File: src/rtl/nco_channel_sched.sv
// nco_channel_sched: time-shares one pipelined CORDIC between two NCO channels.
// Optional phase dither is enabled by defining NCO_SCHED_DITHER_EN.
module nco_channel_sched #(
    parameter int IW  = 16,
    parameter int OW  = 16,
    parameter int PW  = 24,
    parameter int LAT = 20
) (
    input  logic          clk,
    input  logic          rst_n,
    input  logic          cfg_we,
    input  logic [3:0]    cfg_addr,
    input  logic [7:0]    cfg_wdata,
    output logic          cordic_ce,
    output logic [IW-1:0] cordic_xval,
    output logic [IW-1:0] cordic_yval,
    output logic [PW-1:0] cordic_phase,
    input  logic [OW-1:0] cordic_xo,
    input  logic [OW-1:0] cordic_yo,
    output logic          out_valid,
    input  logic          out_ready,
    output logic          out_chan,
    output logic [OW-1:0] out_x,
    output logic [OW-1:0] out_y
);

    logic [PW-1:0]  acc_q  [2];
    logic [PW-1:0]  acc_d  [2];
    logic [PW-1:0]  freq_q [2];
    logic [PW-1:0]  freq_d [2];
    logic [7:0]     stLo_q [2];
    logic [7:0]     stLo_d [2];
    logic [7:0]     stHi_q [2];
    logic [7:0]     stHi_d [2];
    logic [7:0]     amp_q  [2];
    logic [7:0]     amp_d  [2];
    logic [1:0]     en_q, en_d;
    logic           ptr_q, ptr_d;
    logic           clr;

    logic           issVld_q, issChan_q;
    logic [PW-1:0]  phase_q;
    logic [IW-1:0]  xval_q;
    logic [LAT-1:0] tagVld_q, tagChan_q;

    logic           outValid_q, outChan_q;
    logic [OW-1:0]  outX_q, outY_q;

    logic           advance, issue, issChan;
    logic [PW-1:0]  issPhase;
    logic           unusedBits;

    assign advance    = !outValid_q || out_ready;
    assign unusedBits = &{1'b0, cfg_wdata[7:3]};

`ifdef NCO_SCHED_DITHER_EN
    logic [7:0] lfsr_q;

    always_ff @(posedge clk or negedge rst_n) begin
        if (!rst_n) begin
            lfsr_q <= 8'h01;
        end else if (advance && issue) begin
            lfsr_q <= {lfsr_q[6:0], lfsr_q[7] ^ lfsr_q[5] ^ lfsr_q[4] ^ lfsr_q[3]};
        end
    end

    assign issPhase = acc_q[issChan] + {{(PW-8){1'b0}}, lfsr_q};
`else
    assign issPhase = acc_q[issChan];
`endif

    always_comb begin
        issue   = 1'b1;
        issChan = 1'b0;
        case (en_q)
            2'b11:   issChan = ptr_q;
            2'b10:   issChan = 1'b1;
            2'b01:   issChan = 1'b0;
            default: issue   = 1'b0;
        endcase
        ptr_d = (advance && en_q == 2'b11) ? ~ptr_q : ptr_q;

        en_d = en_q;
        clr  = 1'b0;
        if (cfg_we && cfg_addr == 4'd8) begin
            en_d = cfg_wdata[1:0];
            clr  = cfg_wdata[2];
        end

        // Address bit 2 selects the channel, bits 1:0 the byte within it.
        for (int c = 0; c < 2; c++) begin
            acc_d[c]  = acc_q[c];
            freq_d[c] = freq_q[c];
            stLo_d[c] = stLo_q[c];
            stHi_d[c] = stHi_q[c];
            amp_d[c]  = amp_q[c];
            if (advance && issue && issChan == 1'(c)) begin
                acc_d[c] = acc_q[c] + freq_q[c];
            end
            if (cfg_we && !cfg_addr[3] && cfg_addr[2] == 1'(c)) begin
                case (cfg_addr[1:0])
                    2'd0:    stLo_d[c] = cfg_wdata;
                    2'd1:    stHi_d[c] = cfg_wdata;
                    2'd2:    freq_d[c] = PW'({cfg_wdata, stHi_q[c], stLo_q[c]});
                    default: amp_d[c]  = cfg_wdata;
                endcase
            end
            if (clr) begin
                acc_d[c] = '0;
            end
        end
    end

    always_ff @(posedge clk or negedge rst_n) begin
        if (!rst_n) begin
            for (int c = 0; c < 2; c++) begin
                acc_q[c]  <= '0;
                freq_q[c] <= '0;
                stLo_q[c] <= '0;
                stHi_q[c] <= '0;
                amp_q[c]  <= '0;
            end
            en_q  <= '0;
            ptr_q <= 1'b0;
        end else begin
            for (int c = 0; c < 2; c++) begin
                acc_q[c]  <= acc_d[c];
                freq_q[c] <= freq_d[c];
                stLo_q[c] <= stLo_d[c];
                stHi_q[c] <= stHi_d[c];
                amp_q[c]  <= amp_d[c];
            end
            en_q  <= en_d;
            ptr_q <= ptr_d;
        end
    end

    // The issue tag sits beside the registered CORDIC inputs and enters the
    // tag pipe on the same edge the CORDIC captures those inputs.
    always_ff @(posedge clk or negedge rst_n) begin
        if (!rst_n) begin
            issVld_q  <= 1'b0;
            issChan_q <= 1'b0;
            phase_q   <= '0;
            xval_q    <= '0;
            tagVld_q  <= '0;
            tagChan_q <= '0;
        end else if (advance) begin
            issVld_q  <= issue;
            issChan_q <= issChan;
            phase_q   <= issue ? issPhase : '0;
            xval_q    <= issue ? {amp_q[issChan], {(IW-8){1'b0}}} : '0;
            tagVld_q  <= {tagVld_q[LAT-2:0], issVld_q};
            tagChan_q <= {tagChan_q[LAT-2:0], issChan_q};
        end
    end

    always_ff @(posedge clk or negedge rst_n) begin
        if (!rst_n) begin
            outValid_q <= 1'b0;
            outChan_q  <= 1'b0;
            outX_q     <= '0;
            outY_q     <= '0;
        end else if (advance && tagVld_q[LAT-1]) begin
            outValid_q <= 1'b1;
            outChan_q  <= tagChan_q[LAT-1];
            outX_q     <= cordic_xo;
            outY_q     <= cordic_yo;
        end else if (out_ready) begin
            outValid_q <= 1'b0;
        end
    end

    assign cordic_ce    = advance;
    assign cordic_phase = phase_q;
    assign cordic_xval  = xval_q;
    assign cordic_yval  = '0;
    assign out_valid    = outValid_q;
    assign out_chan     = outChan_q;
    assign out_x        = outX_q;
    assign out_y        = outY_q;

endmodule

File: config.mk
export PLATFORM = ihp-sg13g2
export DESIGN_NAME = nco_channel_sched
export DESIGN_NICKNAME = d
export VERILOG_FILES = /design/src/rtl/nco_channel_sched.sv
export SDC_FILE = /design/constraint.sdc
export NUM_CORES = 1
export LEC_CHECK = 0
export ABC_CLOCK_PERIOD_IN_PS = 2500
export CORE_AREA = 35 35 258 261
export CTS_CLUSTER_SIZE = 4
export DETAILED_ROUTE_END_ITERATION = 10
export DIE_AREA = 0 0 293 296
export DONT_BUFFER_PORTS = 1
export GPL_ROUTABILITY_DRIVEN = 0
export PLACE_DENSITY = 0.61
export REMOVE_ABC_BUFFERS = 1
export SLEW_MARGIN = 20
export SYNTH_ARGS = -nofsm -noshare
export SYNTH_HDL_FRONTEND = slang
export SYNTH_SLANG_ARGS = --single-unit
export TNS_END_PERCENT = 20
File: constraint.sdc
create_clock -name clk -period 2.5 [get_ports clk]
set_input_delay 0.25 -clock clk [delete_from_list [all_inputs] [get_ports clk]]
set_output_delay 0.25 -clock clk [all_outputs]
set_load 0.005 [all_outputs]
# Word level (Yosys, flattened, before mapping)
# Index checks and enable logic that the tools add are counted.
# op_classes
bitwise,5
n_eq_ne,6
n_addsub,2
n_reduce_logical,26
muxes,17
n_lt_le_gt_ge,1
# ops
operator,n
2-to-1 mux 24 bit,8
adder 24 bit,2
2-to-1 mux 8 bit,3
2-to-1 mux 16 bit,1
AND reduction 2 bit,8
logical AND 1 bit,9
"== test 2 bit, second input constant",3
nonzero test 2 bit,3
OR reduction 3 bit,2
"== test 2 x 1 -> 1 bit, second input constant",2
"== test 4 bit, second input constant",1
2-to-1 mux 1 bit,4
inverter 1 bit,4
"greater-or-equal comparator 2 bit, second input constant",1
logical NOT 1 bit,2
logical NOT 2 bit,1
inverter 1 -> 2 bit,1
one-hot mux 1 bit (2 select lines),1
logical OR 1 bit,1
# word_totals
word_cells,79
inputBits,48
ff_bits,263

# Longest topological paths before layout
# Gate-level depths: netlist of the first run.
# depth
ltp_word,7
mapped_depth,14

# Worst setup path after synthesis of the first run
# OpenSTA, ideal clock, no wires.
# synth_timing
kind,reg-to-reg
start,reg freq_q[32] (netlist bit)
end,reg acc_q[42] (netlist bit)
setup_ns,0.122
slack_ns,0.550
arrival_ns,1.828
stages_incl_launch_ff,15
cell_sequence,dfrbpq_1 -> buf_8 -> and2_1 -> nor4_2 -> and4_1 -> a221oi_1 -> and2_1 -> o21ai_1 -> a22oi_1 -> nor3_2 -> o21ai_1 -> a21oi_2 -> or3_1 -> and3_1 -> mux2_1
# synth_between
elab_chain_len,3
# synth_lines
element,line,rtl
from (decl),29,logic [PW-1:0] freq_q [2];
"from (signal, indexed assignment)",128,freq_q[c] <= freq_d[c];
adder 24 bit,98,acc_d[c] = acc_q[c] + freq_q[c];
2-to-1 mux 24 bit,97,if (advance && issue && issChan == 1'(c)) begin
2-to-1 mux 24 bit,108,if (clr) begin
"to (signal, indexed assignment)",127,acc_q[c] <= acc_d[c];
to (decl),27,logic [PW-1:0] acc_q [2];
# No other way between the ends. The select of a mux whose other input is x is not followed.
# A chain may end at the register's enable or synchronous reset.

# Worst setup path after layout of the first run
# layout_timing
start,reg acc_q[32] (netlist bit)
end,reg acc_q[42] (netlist bit)
# layout_between
elab_chain_len,3
# layout_lines
element,line
adder 24 bit,98
2-to-1 mux 24 bit,97
2-to-1 mux 24 bit,108
# No other way between the ends. The select of a mux whose other input is x is not followed.

==> results of run 1 <==
## per-layer routing
metal,part of all wire,vias to the layer above,GRT usage
Metal1,-,4174,-
Metal2,0.52,3820,0.148
Metal3,0.48,46,0.110
Metal4,0.0034,0,0
Metal5,0,-,0
## layout by cell type, fill, tap and decap left out
cell type	n
a21oi_1	36
nand4_1	3
nand2_1	55
a21oi_2	2
nor2_1	109
or3_1	5
inv_1	51
nor4_1	4
nor4_2	2
buf_2	7
buf_1	56
dlygate4sd3_1	42
mux2_1	166
a221oi_1	6
a21o_2	1
nand3b_1	9
o21ai_1	84
dfrbpq_1	255
and3_1	8
buf_16	80
a21o_1	18
tielo	24
nor3_1	11
a22oi_1	38
or4_1	2
or2_1	13
xnor2_1	44
nand2b_1	9
buf_8	1
xor2_1	28
nor3_2	1
nand3_1	22
and2_1	27
nor2b_1	5
and4_1	2
## sequential cells by signal (all words and copies together) (netlist names)
name          cells
acc_q            48
amp_q            16
cordic_phase     24
cordic_xval       8
en_q              2
freq_q           48
issChan_q         1
issVld_q          1
out_chan          1
out_valid         1
out_x            16
out_y            16
ptr_q             1
stHi_q           16
stLo_q           16
tagChan_q        20
tagVld_q         20
## power breakdown
part           switching [mW]  internal (mW)  total (mW)
combinational            1.41           1.60        3.01
clock                    1.66           4.66        6.32
sequential              0.917           7.71        8.63
total                    3.99           14.0        18.0
## cell families (layout without fill, tap and decap cells)
family | after synthesis | count (layout) | share of synthesized area
other | 1 | 24 | 0.000329
XOR/XNOR | 72 | 72 | 0.0473
AO/OA/AOI/OAI | 185 | 185 | 0.0842
AND/OR/NAND/NOR | 287 | 287 | 0.111
multiplexers | 166 | 166 | 0.136
flip-flops | 255 | 255 | 0.566
buffers and inverters | 161 | 237 | 0.0548
## final cells by class
class	count	area, um^2
Clock buffer	81	3650
Clock inverter	1	5.44
Fill cell	2550	23500
Inverter	50	272
Tie cell	24	174
Sequential cell	255	12500
Multi-Input combinational cell	710	8370
Timing Repair Buffer	105	1160
## final timing paths
check | from | endpoint | slack [ps] | cells after the start
max | acc_q[32] | acc_q[42] | 200 | 14
min | rst_n | cordic_phase[23] | 5 | 0
max reg2reg | acc_q[32] | acc_q[42] | 200 | 14
min reg2reg | tagVld_q[0] | tagVld_q[0] | 280 | 2
max in group asynchronous | rst_n | tagVld_q[19] | 2080 | 0
min in group clk | cfg_addr[0] | stLo_q[14] | 120 | 2
## stage by stage
| stage | instance area [um^2] | worst slack [ps] |
|---|---|---|
| after global routing | 26100 | -40.6 |
| after global placement | 21700 | 231 |
| after CTS | 26100 | 154 |
| after detailed placement | 21700 | 182 |
| after floorplan | 21300 | -455 |
| final | 26100 | 201 |
## timing repair
action | in CTS | in global routing
hold buffers | 42 | 0
setup buffers | 0 | 4
endpoints found under the setup margin | 0 | 4
hold endpoints to repair | 96 | 0
==> metrics.md, run 1 <==
| Metric | Value |
|---|---|
| Netlist Area Pre-Place | `22100 um^2` |
| Post-CTS sizing | `0` |
| Setup violators final | `0` |
| Die Span Y | `296 um` |
| CP peak stage delay | `230 ps` |
| Die Width | `293 um` |
| Metal2 Wirelength | `22.2 mm` |
| Hold Slack | `5.41 ps` |
| Outcome | `finished with violations` |
| Startpoint types | `flop` |
| Avg Cell Area, Syn | `19.6 um^2` |
| First-pass GRT wire length | `63.6 mm` |
| CP top delay family | `simple AND/OR/NAND/NOR gates` |
| H-tree lvl count | `4` |
| Final net count | `1275` |
| Slew Viols, Final | `0` |
| Tmin final | `2300 ps` |
| Starting Density | `0.445` |
| CTS tree | `done` |
| Unique masters post-synth | `35` |
| Max Root-Sink Buffers | `3` |
| Sequential area share after synthesis | `0.566` |
| Pwr/cell area | `688 nW/um^2` |
| Crit path kind | `reg2reg` |
| Initial detailed-routing violation count | `360` |
| Largest area contributor in the netlist | `dfrbpq_1` |
| Drt total wl | `42.9 mm` |
| Vias in the first global route | `8430` |
| VDD IR max | `11900 uV` |
| # DRC | `0` |
| Clock root cell | `buf_8` |
| Buffers and inverters on the worst path | `1` |
| Layout area overhead | `18.3%` |
| Primary FF master, synth | `dfrbpq_1` |
| Worst slew pin tran | `578 ps` |
| Worst skew pair latency | `390 ps` |
| Pwr Total | `18.0 mW` |
| Synth Warn # | `1` |
| Synth Register Bits | `255` |
| CP max-delay cell | `dfrbpq_1` |
| Clock buffer count from CTS | `81` |
| DRT antenna net count | `0` |
| Synth top area share | `0.566` |
| Max-fanout violation count | `1` |
| Io pins | `139` |
| Mapped Cells | `1127` |
| Wire per inst | `35.0 um` |
| P_leak | `1700 nW` |
| Setup TNS | `0 ps` |
| Data required time of the worst path | `2760 ps` |
| Overflow after GRT | `0` |
| Relative slew slack | `0.769` |
| Crit end category | `flop` |
| Tap Cells | `0` |
| Worst-path clk slew | `20 ps` |
| Clk sink count | `255` |
| Finished Layout Cells | `1226` |
| Cells after DPL | `1097` |
| Post-route clock period utilization | `0.920` |
| Max cap viols | `0` |
| Final Core Density | `0.526` |
| DRT Pass-1 Iters | `4` |
| Core Region | `49700 um^2` |
| Ant. Diodes | `0` |
| Min-Delay Path Class | `in2async` |
| Metal3 wire length | `20.5 mm` |
| Largest cells by area after synthesis | `dfrbpq_1 (57%), mux2_1 (14%), nor2_1 (3.6%), o21ai_1 (3.5%), buf_1 (3.3%)` |
| FP Rows | `59` |
| Largest net degree at the start of global routing | `256` |
| Worst-case clock skew | `12.2 ps` |
| Initial antenna violation count | `0` |
| Post-detail-place hpwl | `29.0 mm` |
| Commonest cells in the netlist | `dfrbpq_1 (255), mux2_1 (166), nor2_1 (109), buf_1 (101), o21ai_1 (84)` |
| Max Fclk | `435 MHz` |
| Die area | `86700 um^2` |
| Via/cell ratio | `6.56` |
| RSZ-0062 raised after global routing | `true` |
| Metal4 routed WL | `147 um` |
| Count leader, synth | `dfrbpq_1` |
| Share of cells above drive strength 1 | `0.0767` |
| Failing checks | `max-fanout violations` |
| Crit-path max FO | `7` |
| Critical Path AT | `2560 ps` |
| Number of port buffers | `0` |
| DR vias | `8040` |
| Critical-path cell list | `and2_1 > nor4_2 > and4_1 > a221oi_1 > buf_2 > and2_1 > o21ai_1 > a22oi_1 > nor3_2 > o21ai_1 > a21oi_2 > or3_1 > and3_1 > mux2_1` |
| Total GRT Usage | `0.0636` |
| Final Hold Fails | `0` |
Power figures use the tool's default switching activity.
==> run 2, diff against run 1 <==
- CTS_BUF_LIST: default -> sg13g2_buf_8
- PLACE_DENSITY: 0.61 -> 0.66
- SLEW_MARGIN: 20 -> 25
==> metrics.md, run 2 (synthesis gave the netlist of run 1 again) <==
| Metric | Value |
|---|---|
| Final net count | `1229 (-3.6%)` |
| Total GRT Usage | `0.0604 (-0.00320)` |
| Tap Cells | `0 (unchanged)` |
| Initial antenna violation count | `0 (unchanged)` |
| Critical Path AT | `2560 ps (about the same)` |
| Drt total wl | `40.5 mm (-5.6%)` |
| Max cap viols | `0 (unchanged)` |
| CTS tree | `done` |
| Die Span Y | `296 um (unchanged)` |
| DRT Pass-1 Iters | `4 (unchanged)` |
| Min-Delay Path Class | `in2reg` |
| Ant. Diodes | `0 (unchanged)` |
| Setup violators final | `0 (unchanged)` |
| Via/cell ratio | `6.66 (+1.6%)` |
| VDD IR max | `9110 uV (-23%)` |
| Post-DP Area | `21700 um^2 (about the same)` |
| Worst-case clock skew | `10.1 ps (-2.16 ps)` |
| Commonest cells after routing, fill and taps aside | `dfrbpq_1 (255), mux2_1 (166), nor2_1 (109)` |
| Finished Layout Cells | `1180 (-3.8%)` |
| Worst-path clk slew | `20 ps (about the same)` |
| Initial detailed-routing violation count | `345 (-4.2%)` |
| Die area | `86700 um^2 (unchanged)` |
| Worst slew pin tran | `575 ps (-3.06 ps)` |
| Worst skew pair latency | `320 ps (-70 ps)` |
| Leading cell type in the layout, fill and taps excluded | `dfrbpq_1` |
| Outcome | `finished with violations` |
| FP Rows | `59 (unchanged)` |
| Slew Viols, Final | `0 (unchanged)` |
| Clock group share of total power | `0.238 (-0.114)` |
| Data required time of the worst path | `2710 ps (-50 ps)` |
| Crit end category | `flop` |
| CP peak stage delay | `230 ps (about the same)` |
| P_leak | `1780 nW (+4.6%)` |
| Max Root-Sink Buffers | `3 (unchanged)` |
| Comb power frac | `0.194 (+0.026)` |
| Io pins | `139 (unchanged)` |
| DRT antenna net count | `0 (unchanged)` |
| Starting Density | `0.445 (unchanged)` |
| P_int | `11.6 mW (-17%)` |
| Post-detail-place hpwl | `28.9 mm (-0.62%)` |
| Largest net degree at the start of global routing | `256 (unchanged)` |
| Post-CTS sizing | `0 (unchanged)` |
| Sw power | `3.53 mW (-11%)` |
| Clk sink count | `255 (unchanged)` |
| Max Fclk | `426 MHz (-2.1%)` |
| Fin area | `23700 um^2 (-9.4%)` |
| First-pass GRT wire length | `61.1 mm (-4.0%)` |
| Clock root cell | `buf_8` |
| Final Hold Fails | `0 (unchanged)` |
| Switching share of total power | `0.233 (+0.0111)` |
| Number of port buffers | `0 (unchanged)` |
| H-tree lvl count | `4 (unchanged)` |
| CP max-delay cell | `dfrbpq_1` |
| # DRC | `0 (unchanged)` |
| Reg2reg path depth | `14 (unchanged)` |
| Crit path kind | `reg2reg` |
| Failing checks | `max-fanout violations` |
| Max-fanout violation count | `1 (unchanged)` |
| Vias in the first global route | `8308 (-1.4%)` |
| Overflow after GRT | `0 (unchanged)` |
| DR vias | `7864 (-2.2%)` |
| Startpoint types | `flop` |
| Clock buffer count from CTS | `81 (unchanged)` |
| Post-route clock period utilization | `0.940 (+0.0199)` |
| RSZ-0062 raised after global routing | `false` |
| Wire per inst | `34.4 um (-1.9%)` |
| Cells after DPL | `1096 (-0.091%)` |
| Sequential power share | `0.568 (+0.088)` |
| Pwr/cell area | `641 nW/um^2 (-6.9%)` |
| Share of cells above drive strength 1 | `0.0788 (+0.00214)` |
| Tmin final | `2350 ps (+49.7 ps)` |
| Hold Path Cell Cnt | `2` |
| Critical-path cell list | `and2_1 > nor4_2 > and4_1 > a221oi_1 > buf_2 > and2_1 > o21ai_1 > a22oi_1 > nand3b_1 > a22oi_1 > o21ai_1 > a21o_1 > a21oi_1 > mux2_1` |
| Core Region | `49700 um^2 (unchanged)` |
| Die Width | `293 um (unchanged)` |
| Crit-path max FO | `7 (unchanged)` |
| Relative slew slack | `0.771 (+0.00122)` |
| Layout area overhead | `7.24%` |
## run 2: changes by cell type in the layout (fill, tap and decap cells not counted), sizes merged
cell	delta
buf	-5
dlygate4sd3	-41
## run 2: worst max-delay path, delay by kind of cell, from the launching register on
family,cells,cell delay (ps)
flops,1,230
compound gates,7,1010
simple gates,5,700
buf+inv,1,110
mux,1,180
## run 2: path summary, 6_finish.rpt
path	slack (ps)	start	end
setup / recovery	150	acc_q[32]	acc_q[46]
hold / removal	30	cfg_wdata[4]	freq_q[20]
setup reg to reg	150	acc_q[32]	acc_q[46]
hold reg to reg	280	tagVld_q[0]	tagVld_q[0]
max in group asynchronous	2040	rst_n	tagVld_q[16]
min in group asynchronous	70	rst_n	cordic_phase[18]
## run 2: routing by layer
layer,up-vias,global-route usage,wire length (um)
Metal1,4094,-,-
Metal5,-,0,0
Metal2,3678,0.138,20100
Metal4,0,0,429
Metal3,92,0.106,20000
## run 2: repair_timing
item | CTS | global route
endpoints found under the hold margin | 0 | 1
setup buffers | 0 | 1
hold buffers | 0 | 1
endpoints found under the setup margin | 0 | 1
## run 2: per-stage QoR
stage	TNS [ps]	setup slack, ps	power, mW	hold WS [ps]	util
2_1_floorplan	-26000	-455	10.7	262	-
3_3_place_gp	0	227	11.5	276	0.438
3_5_place_dp	0	147	11.6	280	0.438
4_1_cts	0	137	15.3	7.32	0.476
5_1_grt	0	0.470	15.9	5.63	0.477
6_report	0	151	15.2	26.3	0.477
## run 2: power groups by stage
stage	Clock, mW	Combinational (mW)	Sequential [mW]
floorplan	0	2.43	8.31
global placement	0	2.87	8.68
detailed placement	0	2.93	8.69
CTS	3.64	2.94	8.67
global route	3.83	3.29	8.82
finish	3.61	2.94	8.62
## run 2: area by class of cell
type                       instances  area, um^2
clock inverter                     1        5.44
clock buffer                      81        1910
tie                               24         174
sequential                       255       12500
multi-input combinational        710        8370
timing repair buffer              59         454
fill                            2754       26000
inverter                          50         272
==> run 3, diff against run 2 <==
- CORE_AREA: 35 35 258 261 -> 35 35 270 250
- DIE_AREA: 0 0 293 296 -> 0 0 305 285
==> metrics.md, run 3 (synthesis gave the netlist of run 1 again) <==
| Metric | Value |
|---|---|
| Die Width | `305 um (+4.1%)` |
| Crit path kind | `reg2reg` |
| Hold Path Cell Cnt | `2 (unchanged)` |
| Outcome | `finished with violations` |
| Ant. Diodes | `0 (unchanged)` |
| Tap Cells | `0 (unchanged)` |
| Initial antenna violation count | `0 (unchanged)` |
| H-tree lvl count | `4 (unchanged)` |
| CP Launch Point | `acc_q[0]` |
| R2r startpoint | `acc_q[0]` |
| CTS tree | `done` |
| Hold EP | `freq_q[17]` |
| Worst skew pair latency | `320 ps (about the same)` |
| Largest net degree at the start of global routing | `256 (unchanged)` |
| CP peak stage delay | `270 ps (+40 ps)` |
| Initial detailed-routing violation count | `296 (-14%)` |
| Worst slew pin tran | `617 ps (+41.9 ps)` |
| DRT Pass-1 Iters | `5 (+1)` |
| # fillers | `2712 (-1.5%)` |
| Max Fclk | `427 MHz (+0.23%)` |
| FF+latch area | `12500 um^2 (unchanged)` |
| R2r endpoint | `acc_q[23]` |
| Tmin final | `2340 ps (-5.49 ps)` |
| Die Span Y | `285 um (-3.7%)` |
| Critical Path AT | `2540 ps (-20 ps)` |
| FF-to-FF setup slack | `160 ps (about the same)` |
| Setup Slack @ Placement | `169 ps (+22.5 ps)` |
| Min-Delay Path Class | `in2reg` |
| Share of cells above drive strength 1 | `0.0790 (+0.000201)` |
| CP max-delay cell | `or4_1` |
| Pwr/cell area | `642 nW/um^2 (+0.23%)` |
| Post-DP Area | `21700 um^2 (-0.14%)` |
| Crit end category | `flop` |
| Starting Density | `0.444 (about the same)` |
| Final net count | `1226 (-0.24%)` |
| Clk sink count | `255 (unchanged)` |
| Die area | `86900 um^2 (+0.23%)` |
| VDD IR max | `6970 uV (-23%)` |
| DRT antenna net count | `0 (unchanged)` |
| Worst-path clk slew | `20 ps (about the same)` |
| # DRC | `0 (unchanged)` |
| Data required time of the worst path | `2700 ps (about the same)` |
| Slew Viols, Final | `0 (unchanged)` |
| Io pins | `139 (unchanged)` |
| Post-route clock period utilization | `0.937 (-0.00220)` |
| Beginning of the worst hold path | `cfg_wdata[1]` |
| Number of port buffers | `0 (unchanged)` |
| Setup ws final | `156 ps (+5.49 ps)` |
| DR vias | `7857 (-0.089%)` |
| FP Rows | `56 (-5.1%)` |
| Leading cell type in the layout, fill and taps excluded | `dfrbpq_1` |
| Commonest cells after routing, fill and taps aside | `dfrbpq_1 (255), mux2_1 (166), nor2_1 (109)` |
| Post-detail-place hpwl | `28.8 mm (-0.28%)` |
| Worst-case clock skew | `8.69 ps (-1.38 ps)` |
| Finished Layout Cells | `1177 (-0.25%)` |
| Final Hold Fails | `0 (unchanged)` |
| Crit path top cell by count | `a221oi_1` |
| Relative slew slack | `0.754 (-0.0167)` |
| Overflow after GRT | `0 (unchanged)` |
| Max cap viols | `0 (unchanged)` |
| Buffers and inverters on the worst path | `1 (unchanged)` |
| Fin area | `23600 um^2 (-0.13%)` |
| RSZ-0062 raised after global routing | `true` |
| Cells after DPL | `1092 (-0.36%)` |
| Total GRT Usage | `0.0606 (+0.000158)` |
| Multi-input logic area | `8370 um^2 (unchanged)` |
| Wire per inst | `34.6 um (+0.69%)` |
| Max Root-Sink Buffers | `3 (unchanged)` |
| Setup violators final | `0 (unchanged)` |
| CP top delay family | `simple AND/OR/NAND/NOR gates` |
| Core Region | `49700 um^2 (about the same)` |
| Layout area overhead | `7.10%` |
| Clock buffer count from CTS | `81 (unchanged)` |
| First-pass GRT wire length | `61.6 mm (+0.85%)` |
| Crit-path max FO | `6 (-1)` |
| Failing checks | `max-fanout violations` |
| Clock root cell | `buf_8` |
| Max-fanout violation count | `1 (unchanged)` |
| Pwr Total | `15.2 mW (about the same)` |
| Vias in the first global route | `8408 (+1.2%)` |
| Via/cell ratio | `6.68 (+0.17%)` |
| P_leak | `1790 nW (+0.70%)` |
| Critical-path cell list | `a21o_1 > a221oi_1 > or4_1 > nand4_1 > buf_2 > nand3_1 > a221oi_1 > nor4_2 > a221oi_1 > o21ai_1 > and3_1 > or3_1 > a21oi_1 > mux2_1` |
| Startpoint types | `flop` |
| Drt total wl | `40.7 mm (+0.43%)` |
| Reg2reg path depth | `14 (unchanged)` |
-- run 3: changes by cell type in the layout (fill, tap and decap cells not counted), sizes merged --
cell         before  now
dlygate4sd3       1    0
buf             139  137
-- run 3: how the worst max path moves through the flow --
stage / cells past startpoint / end
6_report: 14 / acc_q[23]
5_1_grt: 14 / acc_q[23]
4_1_cts: 13 / acc_q[23]
3_5_place_dp: 13 / acc_q[23]
3_3_place_gp: 13 / acc_q[23]
2_1_floorplan: 7 / acc_q[34]
-- run 3: layout make-up --
| class | count | area share |
|---|---|---|
| clock buffers | 81 | 0.0808 |
| flip-flops and latches | 255 | 0.528 |
| inverters | 50 | 0.0115 |
| clock inverters | 1 | 0.000230 |
| multi-input cells | 710 | 0.354 |
| repair buffers | 56 | 0.0179 |
| tie cells | 24 | 0.00737 |
-- run 3: routing by layer --
layer / part of all wire / routed length (um) / global-route usage
Metal2: 0.49 / 19800 / 0.133
Metal3: 0.51 / 20600 / 0.111
Metal4: 0.0091 / 371 / 0
Metal5: 0.000049 / 2 / 0
-- run 3: where the power goes --
group	switching [mW]	total, mW	internal [mW]
registers	0.915	8.62	7.71
clock network	1.25	3.62	2.37
logic	1.39	2.94	1.56
-- run 3: stage by stage --
stage,utilization,hold slack [ps],TNS (ps)
after global routing,0.476,4.22,-12.1
final,0.476,31.9,0
after floorplan,-,262,-26000
after global placement,0.437,274,0
after detailed placement,0.437,276,0
after CTS,0.475,15.1,0
-- run 3: timing repair --
| item | in CTS | in global routing |
|---|---|---|
| setup buffers | 0 | 3 |
| endpoints found under the setup margin | 0 | 2 |
| gates resized for setup | 0 | 0 |
| hold buffers | 0 | 0 |
